### src/rtl/branch_cond_unit.sv
// Branch condition unit: flag register, 8-way condition evaluation, post-branch flush window, saturating stats.
// Latency: take is combinational in the branch cycle; flush/flags/counters update on the next clock edge.
// Backpressure: none; while flush is high, incoming branches are ignored (not taken, not counted).
module branch_cond_unit #(
  parameter int FLUSH_CYCLES = 2,
  parameter int CNT_W        = 16
) (
  input  logic             clock,
  input  logic             reset,
  input  logic             alu_zero,
  input  logic             alu_neg,
  input  logic             alu_carry,
  input  logic             flag_we,
  input  logic             branch,
  input  logic [2:0]       cond,
  input  logic             stat_clr,
  output logic             take,
  output logic             flush,
  output logic [2:0]       flags,
  output logic [CNT_W-1:0] branch_count,
  output logic [CNT_W-1:0] taken_count
);

  typedef enum logic {IDLE, FLUSH} state_t;

  localparam logic [3:0]       FLUSH_LOAD = (FLUSH_CYCLES > 0) ? 4'(FLUSH_CYCLES - 1) : 4'd0;
  localparam logic [CNT_W-1:0] CNT_MAX    = '1;

  state_t     state, state_nxt;
  logic [3:0] cnt, cnt_nxt;
  logic [2:0] eff_flags;
  logic       cond_true;

  // Flags written this cycle are forwarded so a compare-and-branch pair needs no bubble.
  assign eff_flags = flag_we ? {alu_neg, alu_carry, alu_zero} : flags;

  always_comb begin
    cond_true = 1'b0;
    case (cond)
      3'd0:    cond_true = 1'b1;
      3'd1:    cond_true = eff_flags[0];
      3'd2:    cond_true = ~eff_flags[0];
      3'd3:    cond_true = eff_flags[2];
      3'd4:    cond_true = ~eff_flags[2];
      3'd5:    cond_true = eff_flags[1];
      3'd6:    cond_true = ~eff_flags[1];
      default: cond_true = 1'b0;
    endcase
  end

  assign flush = (state == FLUSH);
  assign take  = reset & branch & ~flush & cond_true;

  always_comb begin
    state_nxt = state;
    cnt_nxt   = cnt;
    case (state)
      IDLE: begin
        if (take && (FLUSH_CYCLES > 0)) begin
          state_nxt = FLUSH;
          cnt_nxt   = FLUSH_LOAD;
        end
      end
      FLUSH: begin
        if (cnt == 4'd0) state_nxt = IDLE;
        else             cnt_nxt   = cnt - 4'd1;
      end
      default: state_nxt = IDLE;
    endcase
  end

  always_ff @(posedge clock) begin
    if (!reset) begin
      state        <= IDLE;
      cnt          <= 4'd0;
      flags        <= 3'b000;
      branch_count <= '0;
      taken_count  <= '0;
    end else begin
      state <= state_nxt;
      cnt   <= cnt_nxt;
      if (flag_we) flags <= {alu_neg, alu_carry, alu_zero};
      if (stat_clr) begin
        branch_count <= '0;
        taken_count  <= '0;
      end else begin
        if (branch && !flush && branch_count != CNT_MAX) branch_count <= branch_count + 1'b1;
        if (take && taken_count != CNT_MAX)              taken_count  <= taken_count + 1'b1;
      end
    end
  end

endmodule

### config.mk
export PLATFORM = asap7
export DESIGN_NAME = branch_cond_unit
export DESIGN_NICKNAME = d
export VERILOG_FILES = /design/src/rtl/branch_cond_unit.sv
export SDC_FILE = /design/constraint.sdc
export NUM_CORES = 1
export LEC_CHECK = 0
export BUFFER_PORTS_ARGS = -buffer_cell BUFx2_ASAP7_75t_R
export CELL_PAD_IN_SITES_DETAIL_PLACEMENT = 1
export CELL_PAD_IN_SITES_GLOBAL_PLACEMENT = 1
export CORE_MARGIN = 1
export CORE_UTILIZATION = 24
export CORNER = BC
export DETAILED_ROUTE_END_ITERATION = 7
export PLACE_DENSITY_LB_ADDON = 0.1
export SYNTH_ARGS = -nofsm -noshare
export SYNTH_HDL_FRONTEND = slang
export SYNTH_SLANG_ARGS = --single-unit
export TNS_END_PERCENT = 20
### constraint.sdc
# times in ps, capacitances in fF
create_clock -name clock -period 670 [get_ports clock]
set_input_delay 100.5 -clock clock [delete_from_list [all_inputs] [get_ports clock]]
set_output_delay 100.5 -clock clock [all_outputs]
set_load 1 [all_outputs]
==> metrics.cfg, run 1 <==
[status]
status=complete, no violations

[synthesis]
synth_seq_cells=40
synth_top_area_frac=0.382
yosysTopAreaCell=DFFHQNx1
avgSynthCellArea_sq_um=0.123
syn_area_sq_um=30.5
synth_warnings=1
synth_most_common_cell=INVx1
synthCells=248
synth_nets=259
async_reset_ff_frac=0
synth_seq_area_share=0.382
ys.flop_type=DFFHQNx1
yosys.cell_types.count=30
synthTopCellsByCount=49 x INVx1, 40 x DFFHQNx1, 20 x OR3x1, 19 x OAI21x1, 16 x AND3x1
yosys-top-cells-area=DFFHQNx1 38%, OAI21x1 7.3%, INVx1 7.0%

[drt]
drc=0
wl_per_cell_um=1.67
via_per_inst=5.79
wirelength_m2_um=278
top_layer=M5
route.vias.total=2171
m4_length_um=34
first_pass_iters=2
first_iter_violations=41
wl_um=625
drtAntennaViolNets=0
m3_length_um=294

[critical_path]
worst_setup_path_end_kind=output pin
cp_num_cells=7
path_max_fanout=8
worst_ep_arrival_time_ps=258
worstSetupStartpointType=input pin
slowest_stage=OR4x1
max_stage_delay_ps=31
critPathLaunch=flag_we
critPathKind=input pin to output pin
crit_chain=BUFx2 > AND2x2 > OA211x2 > OR4x1 > OR2x2 > INVx1 > BUFx2
cpLargestDelayFamily=simple AND/OR/NAND/NOR gates
crit_path_end=take
worst-endpoint-required_ps=570
reg2reg_slack_ps=409
cp_num_buf_inv=3
cpMostUsedCell=BUFx2
r2r_end=taken_count[14]
ff2ff_path_depth=6
reg2reg_from=taken_count[0]

[floorplanning]
die_w_um=13.3
start_util=0.246
chipHeight_um=13.3
pin_count=48
coreArea_sq_um=124
row_count=41
dieArea_sq_um=176

[finish]
fin_nets=303
antennaDiodeCount=0
fillers=704
final-seq-area_sq_um=11.7
syn_to_final_growth_pct=19.2
fin_cells=375
layout-drive-gt1-share=0.348
fin_area_sq_um=36.4
postLayoutCoreUtil=0.293
multi_input_area_sq_um=15.7

[pwr]
p_int_mw=0.138
pwr-share-comb=0.082
power_density_nw_per_um2=4980
p_total_mw=0.181
vdd_ir_drop_max_v=0.00127
switching_share=0.237
switchingPower_mw=0.0430
clkPwrFrac=0.405
p_leak_nw=21.8
p_seq_frac=0.513

[grt]
grt_pass1_vias=2166
grt_start_max_net_pins=28
overflow=0
grt_pass1_wl_mm=1.03
grt_usage=0.0453

[sta]
worst-slew-pin-transition_ps=79.2
hold_viol=0
period_share=0.535
hold_ws_ps=39.6
fmax_mhz=2790
clock_skew_ps=2.47
slew_headroom=0.752
timing.setup.tns_ps=0
period_minus_slack_ps=359
finalSetupViolations=0
slew_violations=0
rsz0062_at_grt=no
fin_ws_ps=311

[clock_network]
cts_sinks=40
htreeDepth=2
cts-root-buf=BUFx4
clockBufferDepth=2
hold_buffers=0
cts_resized=0
postCtsSetupBuffers=0
cts_tree=built
numCtsBuffers=5
cts.reportedPaths.clkPinSlew_ps=18
insertion_delay_ps=43

[placement]
place_inst=367
dp_hpwl_um=471
detailedPlace.worstSlack_ps=310
io_buffers=47
place_area_sq_um=35.3
routabilityCongestion=0.482

[hold_path]
hold_path_class=flop to flop

[flow_run]
drv_cap=0

how the worst min path moves through the flow:
| stage | depth (start not counted) | startpoint | to | slack, ps |
|---|---|---|---|---|
| final | 1 | taken_count[15] | taken_count[15] | 40 |
| after global routing | 1 | branch_count[15] | branch_count[15] | 41 |
| after CTS | 1 | branch_count[15] | branch_count[15] | 40 |
| after detailed placement | 1 | taken_count[10] | taken_count[10] | 40 |
| after global placement | 1 | taken_count[10] | taken_count[10] | 39 |
| after floorplan | 1 | taken_count[15] | taken_count[15] | 37 |
power by group through the flow:
stage	Clock, mW	Sequential, mW	Combinational (mW)
after floorplan	0	0.0954	0.0138
after global placement	0	0.0965	0.0151
after detailed placement	0	0.0965	0.0151
after CTS	0.0749	0.0930	0.0151
after global routing	0.0774	0.0930	0.0158
final	0.0735	0.0930	0.0148
cell families after synthesis:
kind of cell,Yosys count,share of synthesized area
AO/OA/AOI/OAI,52,0.200
AND/OR/NAND/NOR,92,0.287
buffers and inverters,59,0.105
XOR/XNOR,5,0.0263
flip-flops,40,0.382
layer usage:
layer  GRT usage  up-vias
M1             -      916
M2         0.102     1150
M3        0.0862       78
M4        0.0179       27
M5        0.0160        0
M6             0        0
M7             0        -
flip-flops by register name (all words and copies together), names as in the netlist:
signal and count:
branch_count 16, flags 3, flush 1, taken_count 16
cnt 4
placed cells by master, fill, tap and decap left out, types with 2 or more instances in the layout:
| cell type | instances |
|---|---|
| OR4x1 | 8 |
| BUFx4 | 5 |
| DFFHQNx1 | 40 |
| OA211x2 | 11 |
| AOI21x1 | 7 |
| AND4x1 | 2 |
| BUFx12 | 2 |
| OA21x2 | 5 |
| OAI21x1 | 19 |
| BUFx2 | 47 |
| OR3x1 | 20 |
| AO21x1 | 7 |
| NOR2x1 | 6 |
| XNOR2x2 | 5 |
| NAND2x1 | 9 |
| OR2x2 | 11 |
| OR5x1 | 4 |
| AND3x1 | 16 |
| INVx1 | 49 |
| AND2x2 | 10 |
cell type report:
type,instances,area share
Multi-Input combinational cell,149,0.431
Tap cell,82,0.0657
Inverter,49,0.0589
Timing Repair Buffer,47,0.0942
Clock buffer,8,0.0300
Sequential cell,40,0.321
(Power assumes the default switching activity.)
==> run 2: changes to the inputs <==
==> constraint.sdc (replaced) <==
# times in ps, capacitances in fF
create_clock -name clock -period 300 [get_ports clock]
set_input_delay 45 -clock clock [delete_from_list [all_inputs] [get_ports clock]]
set_output_delay 45 -clock clock [all_outputs]
set_load 1 [all_outputs]
==> run 2 against run 1 <==
Routed wire length grew 1.1%. Core utilization grew 0.18 points. Combinational power grew 130%. Total power grew 130%. Clock power grew 130%.
==> metrics.cfg, run 2 (same netlist as run 1, synthesis figures left out) <==
[status]
status=complete, no violations  ; unchanged

[pwr]
p_leak_nw=22.1  ; was 21.8 nW
power_density_nw_per_um2=11200  ; was 4980 nW/um^2
vdd_ir_drop_max_v=0.00450  ; was 0.00127 V

[clock_network]
postCtsSetupBuffers=0  ; unchanged
hold_buffers=0  ; unchanged
cts_resized=0  ; unchanged
numCtsBuffers=5  ; unchanged
htreeDepth=2  ; unchanged
cts-root-buf=BUFx4  ; unchanged
cts.reportedPaths.clkPinSlew_ps=19  ; was 18 ps
insertion_delay_ps=43  ; about the same
clockBufferDepth=2  ; unchanged
cts_sinks=40  ; unchanged
cts_tree=built  ; unchanged

[drt]
first_pass_iters=3  ; was 2
wirelength_m2_um=271  ; was 278 um
wl_um=632  ; was 625 um
first_iter_violations=36  ; was 41
route.vias.total=2191  ; was 2171
m3_length_um=301  ; was 294 um
via_per_inst=5.81  ; was 5.79
drtAntennaViolNets=0  ; unchanged
drc=0  ; unchanged
m4_length_um=37  ; was 34 um
wl_per_cell_um=1.68  ; was 1.67 um

[sta]
period_share=0.898
hold_viol=0  ; unchanged
timing.setup.tns_ps=0  ; unchanged
slew_headroom=0.762  ; was 0.752
rsz0062_at_grt=no  ; unchanged
clock_skew_ps=2.65  ; was 2.47 ps
fmax_mhz=3710
worst-slew-pin-transition_ps=76.1  ; was 79.2 ps
slew_violations=0  ; unchanged
finalSetupViolations=0  ; unchanged
period_minus_slack_ps=269

[finish]
fin_cells=377  ; was 375
antennaDiodeCount=0  ; unchanged
layout_common_cells=49 x INVx1, 48 x BUFx2, 40 x DFFHQNx1, 20 x OR3x1, 19 x OAI21x1  ; was 49 x INVx1, 47 x BUFx2, 40 x DFFHQNx1, 20 x OR3x1, 19 x OAI21x1
fillers=730  ; was 704
layout-drive-gt1-share=0.353  ; was 0.348
postLayoutCoreUtil=0.294  ; was 0.293
fin_nets=305  ; was 303
reg.largest.list=branch_count x16, taken_count x16, cnt x4  ; unchanged
final_common_cell=INVx1  ; unchanged
syn_to_final_growth_pct=19.9  ; was 19.2%

[critical_path]
crit_chain=NAND3x1 > AO31x2 > OR4x1 > OR2x2 > INVx1 > BUFx2  ; was BUFx2 > AND2x2 > OA211x2 > OR4x1 > OR2x2 > INVx1 > BUFx2
cp_num_buf_inv=2  ; was 3
slowest_stage=DFFHQNx1  ; was OR4x1
worst_ep_arrival_time_ps=224  ; was 258 ps
max_stage_delay_ps=59  ; was 31 ps
worst-endpoint-required_ps=255  ; was 570 ps
worst_setup_path_end_kind=output pin  ; unchanged
cpLargestDelayFamily=simple AND/OR/NAND/NOR gates  ; unchanged
critPathKind=flop to output pin  ; was input pin to output pin
path_max_fanout=7  ; was 8
worstSetupStartpointType=flop  ; was input pin

[grt]
grt_usage=0.0458  ; was 0.0453
grt_pass1_vias=2196  ; was 2166
grt_start_max_net_pins=28  ; unchanged
grt_pass1_wl_mm=1.04  ; was 1.03 mm
overflow=0  ; unchanged

[floorplanning]
die_w_um=13.3  ; unchanged
dieArea_sq_um=176  ; unchanged
chipHeight_um=13.3  ; unchanged
pin_count=48  ; unchanged
row_count=41  ; unchanged
start_util=0.246  ; unchanged
coreArea_sq_um=124  ; unchanged

[flow_run]
drv_cap=0  ; unchanged

[placement]
dp_hpwl_um=483  ; was 471 um
place_inst=369  ; was 367
routabilityCongestion=0.490  ; was 0.482
io_buffers=47  ; unchanged

[hold_path]
hold_path_class=input pin to flop  ; was flop to flop

[run 2: cell count changes in the layout (fill, tap and decap cells not counted), sizes merged]
cell  before  now
BUF       55   57
[run 2: power breakdown]
group / leakage (nW) / internal [mW] / switching (mW)
logic: 14.6 / 0.0132 / 0.0215
registers: 6.59 / 0.203 / 0.00331
clock network: 0.968 / 0.0965 / 0.0724
total: 22.1 / 0.313 / 0.0972
[run 2: layout make-up]
| cell class | count | area, sq um | share of cell area |
|---|---|---|---|
| Sequential cell | 40 | 11.7 | 0.319 |
| Tap cell | 82 | 2.39 | 0.0653 |
| Clock buffer | 8 | 1.14 | 0.0311 |
| Timing Repair Buffer | 49 | 3.60 | 0.0984 |
| Inverter | 49 | 2.14 | 0.0585 |
| Multi-Input combinational cell | 149 | 15.7 | 0.428 |
[run 2: worst register-to-register path, stage by stage (launching register included)]
cell and delay (ps):
DFFHQNx1 49, OR5x1 48, OR5x2 54, NOR3x2 16, OR3x4 32, OA31x2 30, OA21x2 16
[run 2: worst paths after layout]
path,from,to,slack [ps],depth (start not counted)
worst max register to register,taken_count[3],taken_count[11],47,6
worst min-delay path,reset,flags[2],25,2
worst min register to register,taken_count[10],taken_count[10],39,1
worst max-delay path,flush,take,31,6
[run 2: metal layers]
layer / track usage / up-vias / share of wire
M7: 0 / - / 0
M4: 0.0192 / 27 / 0.059
M3: 0.0905 / 91 / 0.48
M6: 0 / 0 / 0
M5: 0.0176 / 0 / 0.033
M1: - / 920 / -
M2: 0.0971 / 1153 / 0.43
[run 2: metrics by stage]
step | cell area, sq um | setup WS [ps] | power (mW) | hold slack [ps]
6_report | 36.6 | 30.6 | 0.410 | 24.7
5_1_grt | 36.6 | 19.2 | 0.422 | 23.9
4_1_cts | 36.6 | 24.5 | 0.416 | 23.9
3_5_place_dp | 35.5 | 45.3 | 0.250 | 39.3
3_3_place_gp | 35.5 | 47.3 | 0.250 | 39.5
2_1_floorplan | 30.5 | 60.2 | 0.244 | 36.9
==> run 3: changes to the inputs <==
--- a/config.mk
+++ b/config.mk
@@ -11,6 +11,7 @@
 export CORE_MARGIN = 1
 export CORE_UTILIZATION = 24
 export CORNER = BC
+export CTS_BUF_LIST = BUFx8_ASAP7_75t_R
 export DETAILED_ROUTE_END_ITERATION = 7
 export PLACE_DENSITY_LB_ADDON = 0.1
 export SYNTH_ARGS = -nofsm -noshare
==> run 3 against run 2 <==
Clock skew is 0.78 ps lower. Register-to-register slack hardly changed. Total power grew 0.20%. Die area stayed put. Global-route usage about the same. First-iteration DRC count unchanged. Critical path depth is the same. Sequential share of layout area is essentially flat. Non-clock buffer count did not move. Final cell count did not move. Flip-flop and latch count stayed put. Worst setup slack better by 6.7 ps. Largest cell class unchanged. Highest routed layer unchanged.
==> metrics.cfg, run 3 (same netlist as run 1, synthesis figures left out) <==
[drt]
via_per_inst=5.80  ; was 5.81
wl_um=632  ; unchanged
drc=0  ; unchanged
first_pass_iters=3  ; unchanged
drtAntennaViolNets=0  ; unchanged
route.vias.total=2185  ; was 2191
wl_per_cell_um=1.68  ; unchanged
first_iter_violations=36  ; unchanged

[critical_path]
worst-endpoint-required_ps=255  ; about the same
max_stage_delay_ps=57  ; was 59 ps
worst_setup_path_end_kind=output pin  ; unchanged
worst_ep_arrival_time_ps=218  ; was 224 ps
critPathKind=flop to output pin  ; unchanged
cpLargestDelayFamily=simple AND/OR/NAND/NOR gates  ; unchanged
crit_chain=NAND3x1 > AO31x2 > OR4x1 > OR2x2 > INVx1 > BUFx2  ; unchanged
cp_num_buf_inv=2  ; unchanged
slowest_stage=DFFHQNx1  ; unchanged
path_max_fanout=7  ; unchanged
worstSetupStartpointType=flop  ; unchanged

[clock_network]
clockBufferDepth=2  ; unchanged
numCtsBuffers=5  ; unchanged
postCtsSetupBuffers=0  ; unchanged
hold_buffers=0  ; unchanged
insertion_delay_ps=37  ; was 43 ps
htreeDepth=2  ; unchanged
cts-root-buf=BUFx8  ; was BUFx4
cts_resized=0  ; unchanged
cts.reportedPaths.clkPinSlew_ps=13  ; was 19 ps
cts_sinks=40  ; unchanged
cts_tree=built  ; unchanged

[sta]
worst-slew-pin-transition_ps=76.1  ; about the same
timing.setup.tns_ps=0  ; unchanged
fin_ws_ps=37.3  ; was 30.6 ps
slew_violations=0  ; unchanged
hold_viol=0  ; unchanged
hold_ws_ps=32.0  ; was 24.7 ps
clock_skew_ps=1.87  ; was 2.65 ps
period_share=0.876  ; was 0.898
fmax_mhz=3810  ; was 3710 MHz
period_minus_slack_ps=263  ; was 269 ps
finalSetupViolations=0  ; unchanged
slew_headroom=0.762  ; about the same
rsz0062_at_grt=no  ; unchanged

[finish]
layout-drive-gt1-share=0.349  ; was 0.353
syn_to_final_growth_pct=20.1  ; was 19.9%
fillers=730  ; unchanged
antennaDiodeCount=0  ; unchanged
final_common_cell=INVx1  ; unchanged
fin_nets=305  ; unchanged
postLayoutCoreUtil=0.295  ; was 0.294
reg.largest.list=branch_count x16, taken_count x16, cnt x4  ; unchanged
layout_common_cells=50 x INVx1, 47 x BUFx2, 40 x DFFHQNx1, 20 x OR3x1, 19 x OAI21x1  ; was 49 x INVx1, 48 x BUFx2, 40 x DFFHQNx1, 20 x OR3x1, 19 x OAI21x1

[grt]
grt_usage=0.0457  ; was 0.0458
grt_start_max_net_pins=28  ; unchanged
grt_pass1_wl_mm=1.04  ; unchanged
grt_pass1_vias=2192  ; was 2196
overflow=0  ; unchanged

[floorplanning]
coreArea_sq_um=124  ; unchanged
dieArea_sq_um=176  ; unchanged
pin_count=48  ; unchanged
start_util=0.246  ; unchanged
chipHeight_um=13.3  ; unchanged
die_w_um=13.3  ; unchanged
row_count=41  ; unchanged

[pwr]
vdd_ir_drop_max_v=0.00325  ; was 0.00450 V
p_leak_nw=22.1  ; about the same
power_density_nw_per_um2=11200  ; about the same
p_total_mw=0.411  ; was 0.410 mW

[placement]
dp_hpwl_um=483  ; unchanged
io_buffers=47  ; unchanged
routabilityCongestion=0.490  ; unchanged
detailedPlace.worstSlack_ps=45.3  ; unchanged

[status]
status=complete, no violations  ; unchanged

[hold_path]
hold_path_class=input pin to flop  ; unchanged

[flow_run]
drv_cap=0  ; unchanged

==> run 3: layout make-up <==
| cell class | instances | area [sq um] | area share |
|---|---|---|---|
| Multi-Input combinational cell | 149 | 15.7 | 0.428 |
| Inverter | 49 | 2.14 | 0.0585 |
| Clock buffer | 6 | 1.05 | 0.0286 |
| Tap cell | 82 | 2.39 | 0.0652 |
| Sequential cell | 40 | 11.7 | 0.318 |
| Clock inverter | 2 | 0.131 | 0.00358 |
| Timing Repair Buffer | 49 | 3.60 | 0.0982 |
==> run 3: power breakdown <==
group          switching (mW)  internal, mW  leakage [nW]
sequential            0.00331         0.205          6.59
clock                  0.0750        0.0933         0.995
combinational          0.0215        0.0132          14.6
total                  0.0999         0.311          22.1
==> run 3: worst paths after layout <==
| path | start | to | slack, ps | cells past startpoint |
|---|---|---|---|---|
| worst max register to register | taken_count[3] | taken_count[11] | 49 | 6 |
| worst max-delay path | flush | take | 37 | 6 |
| worst min-delay path | reset | flags[2] | 32 | 2 |
| worst min register to register | taken_count[10] | taken_count[10] | 40 | 1 |
==> run 3: routing by layer <==
metal,vias to the layer above,wire length (um),track usage
M7,-,0,0
M2,1146,272,0.0979
M5,0,20,0.0169
M6,0,0,0
M1,920,-,-
M4,29,38,0.0192
M3,90,301,0.0900
==> run 3: stage by stage <==
stage / cell area [sq um] / std cells
5_1_grt: 36.7 / 377
4_1_cts: 36.7 / 377
6_report: 36.7 / 377
2_1_floorplan: 30.5 / 248
3_5_place_dp: 35.5 / 369
3_3_place_gp: 35.5 / 369
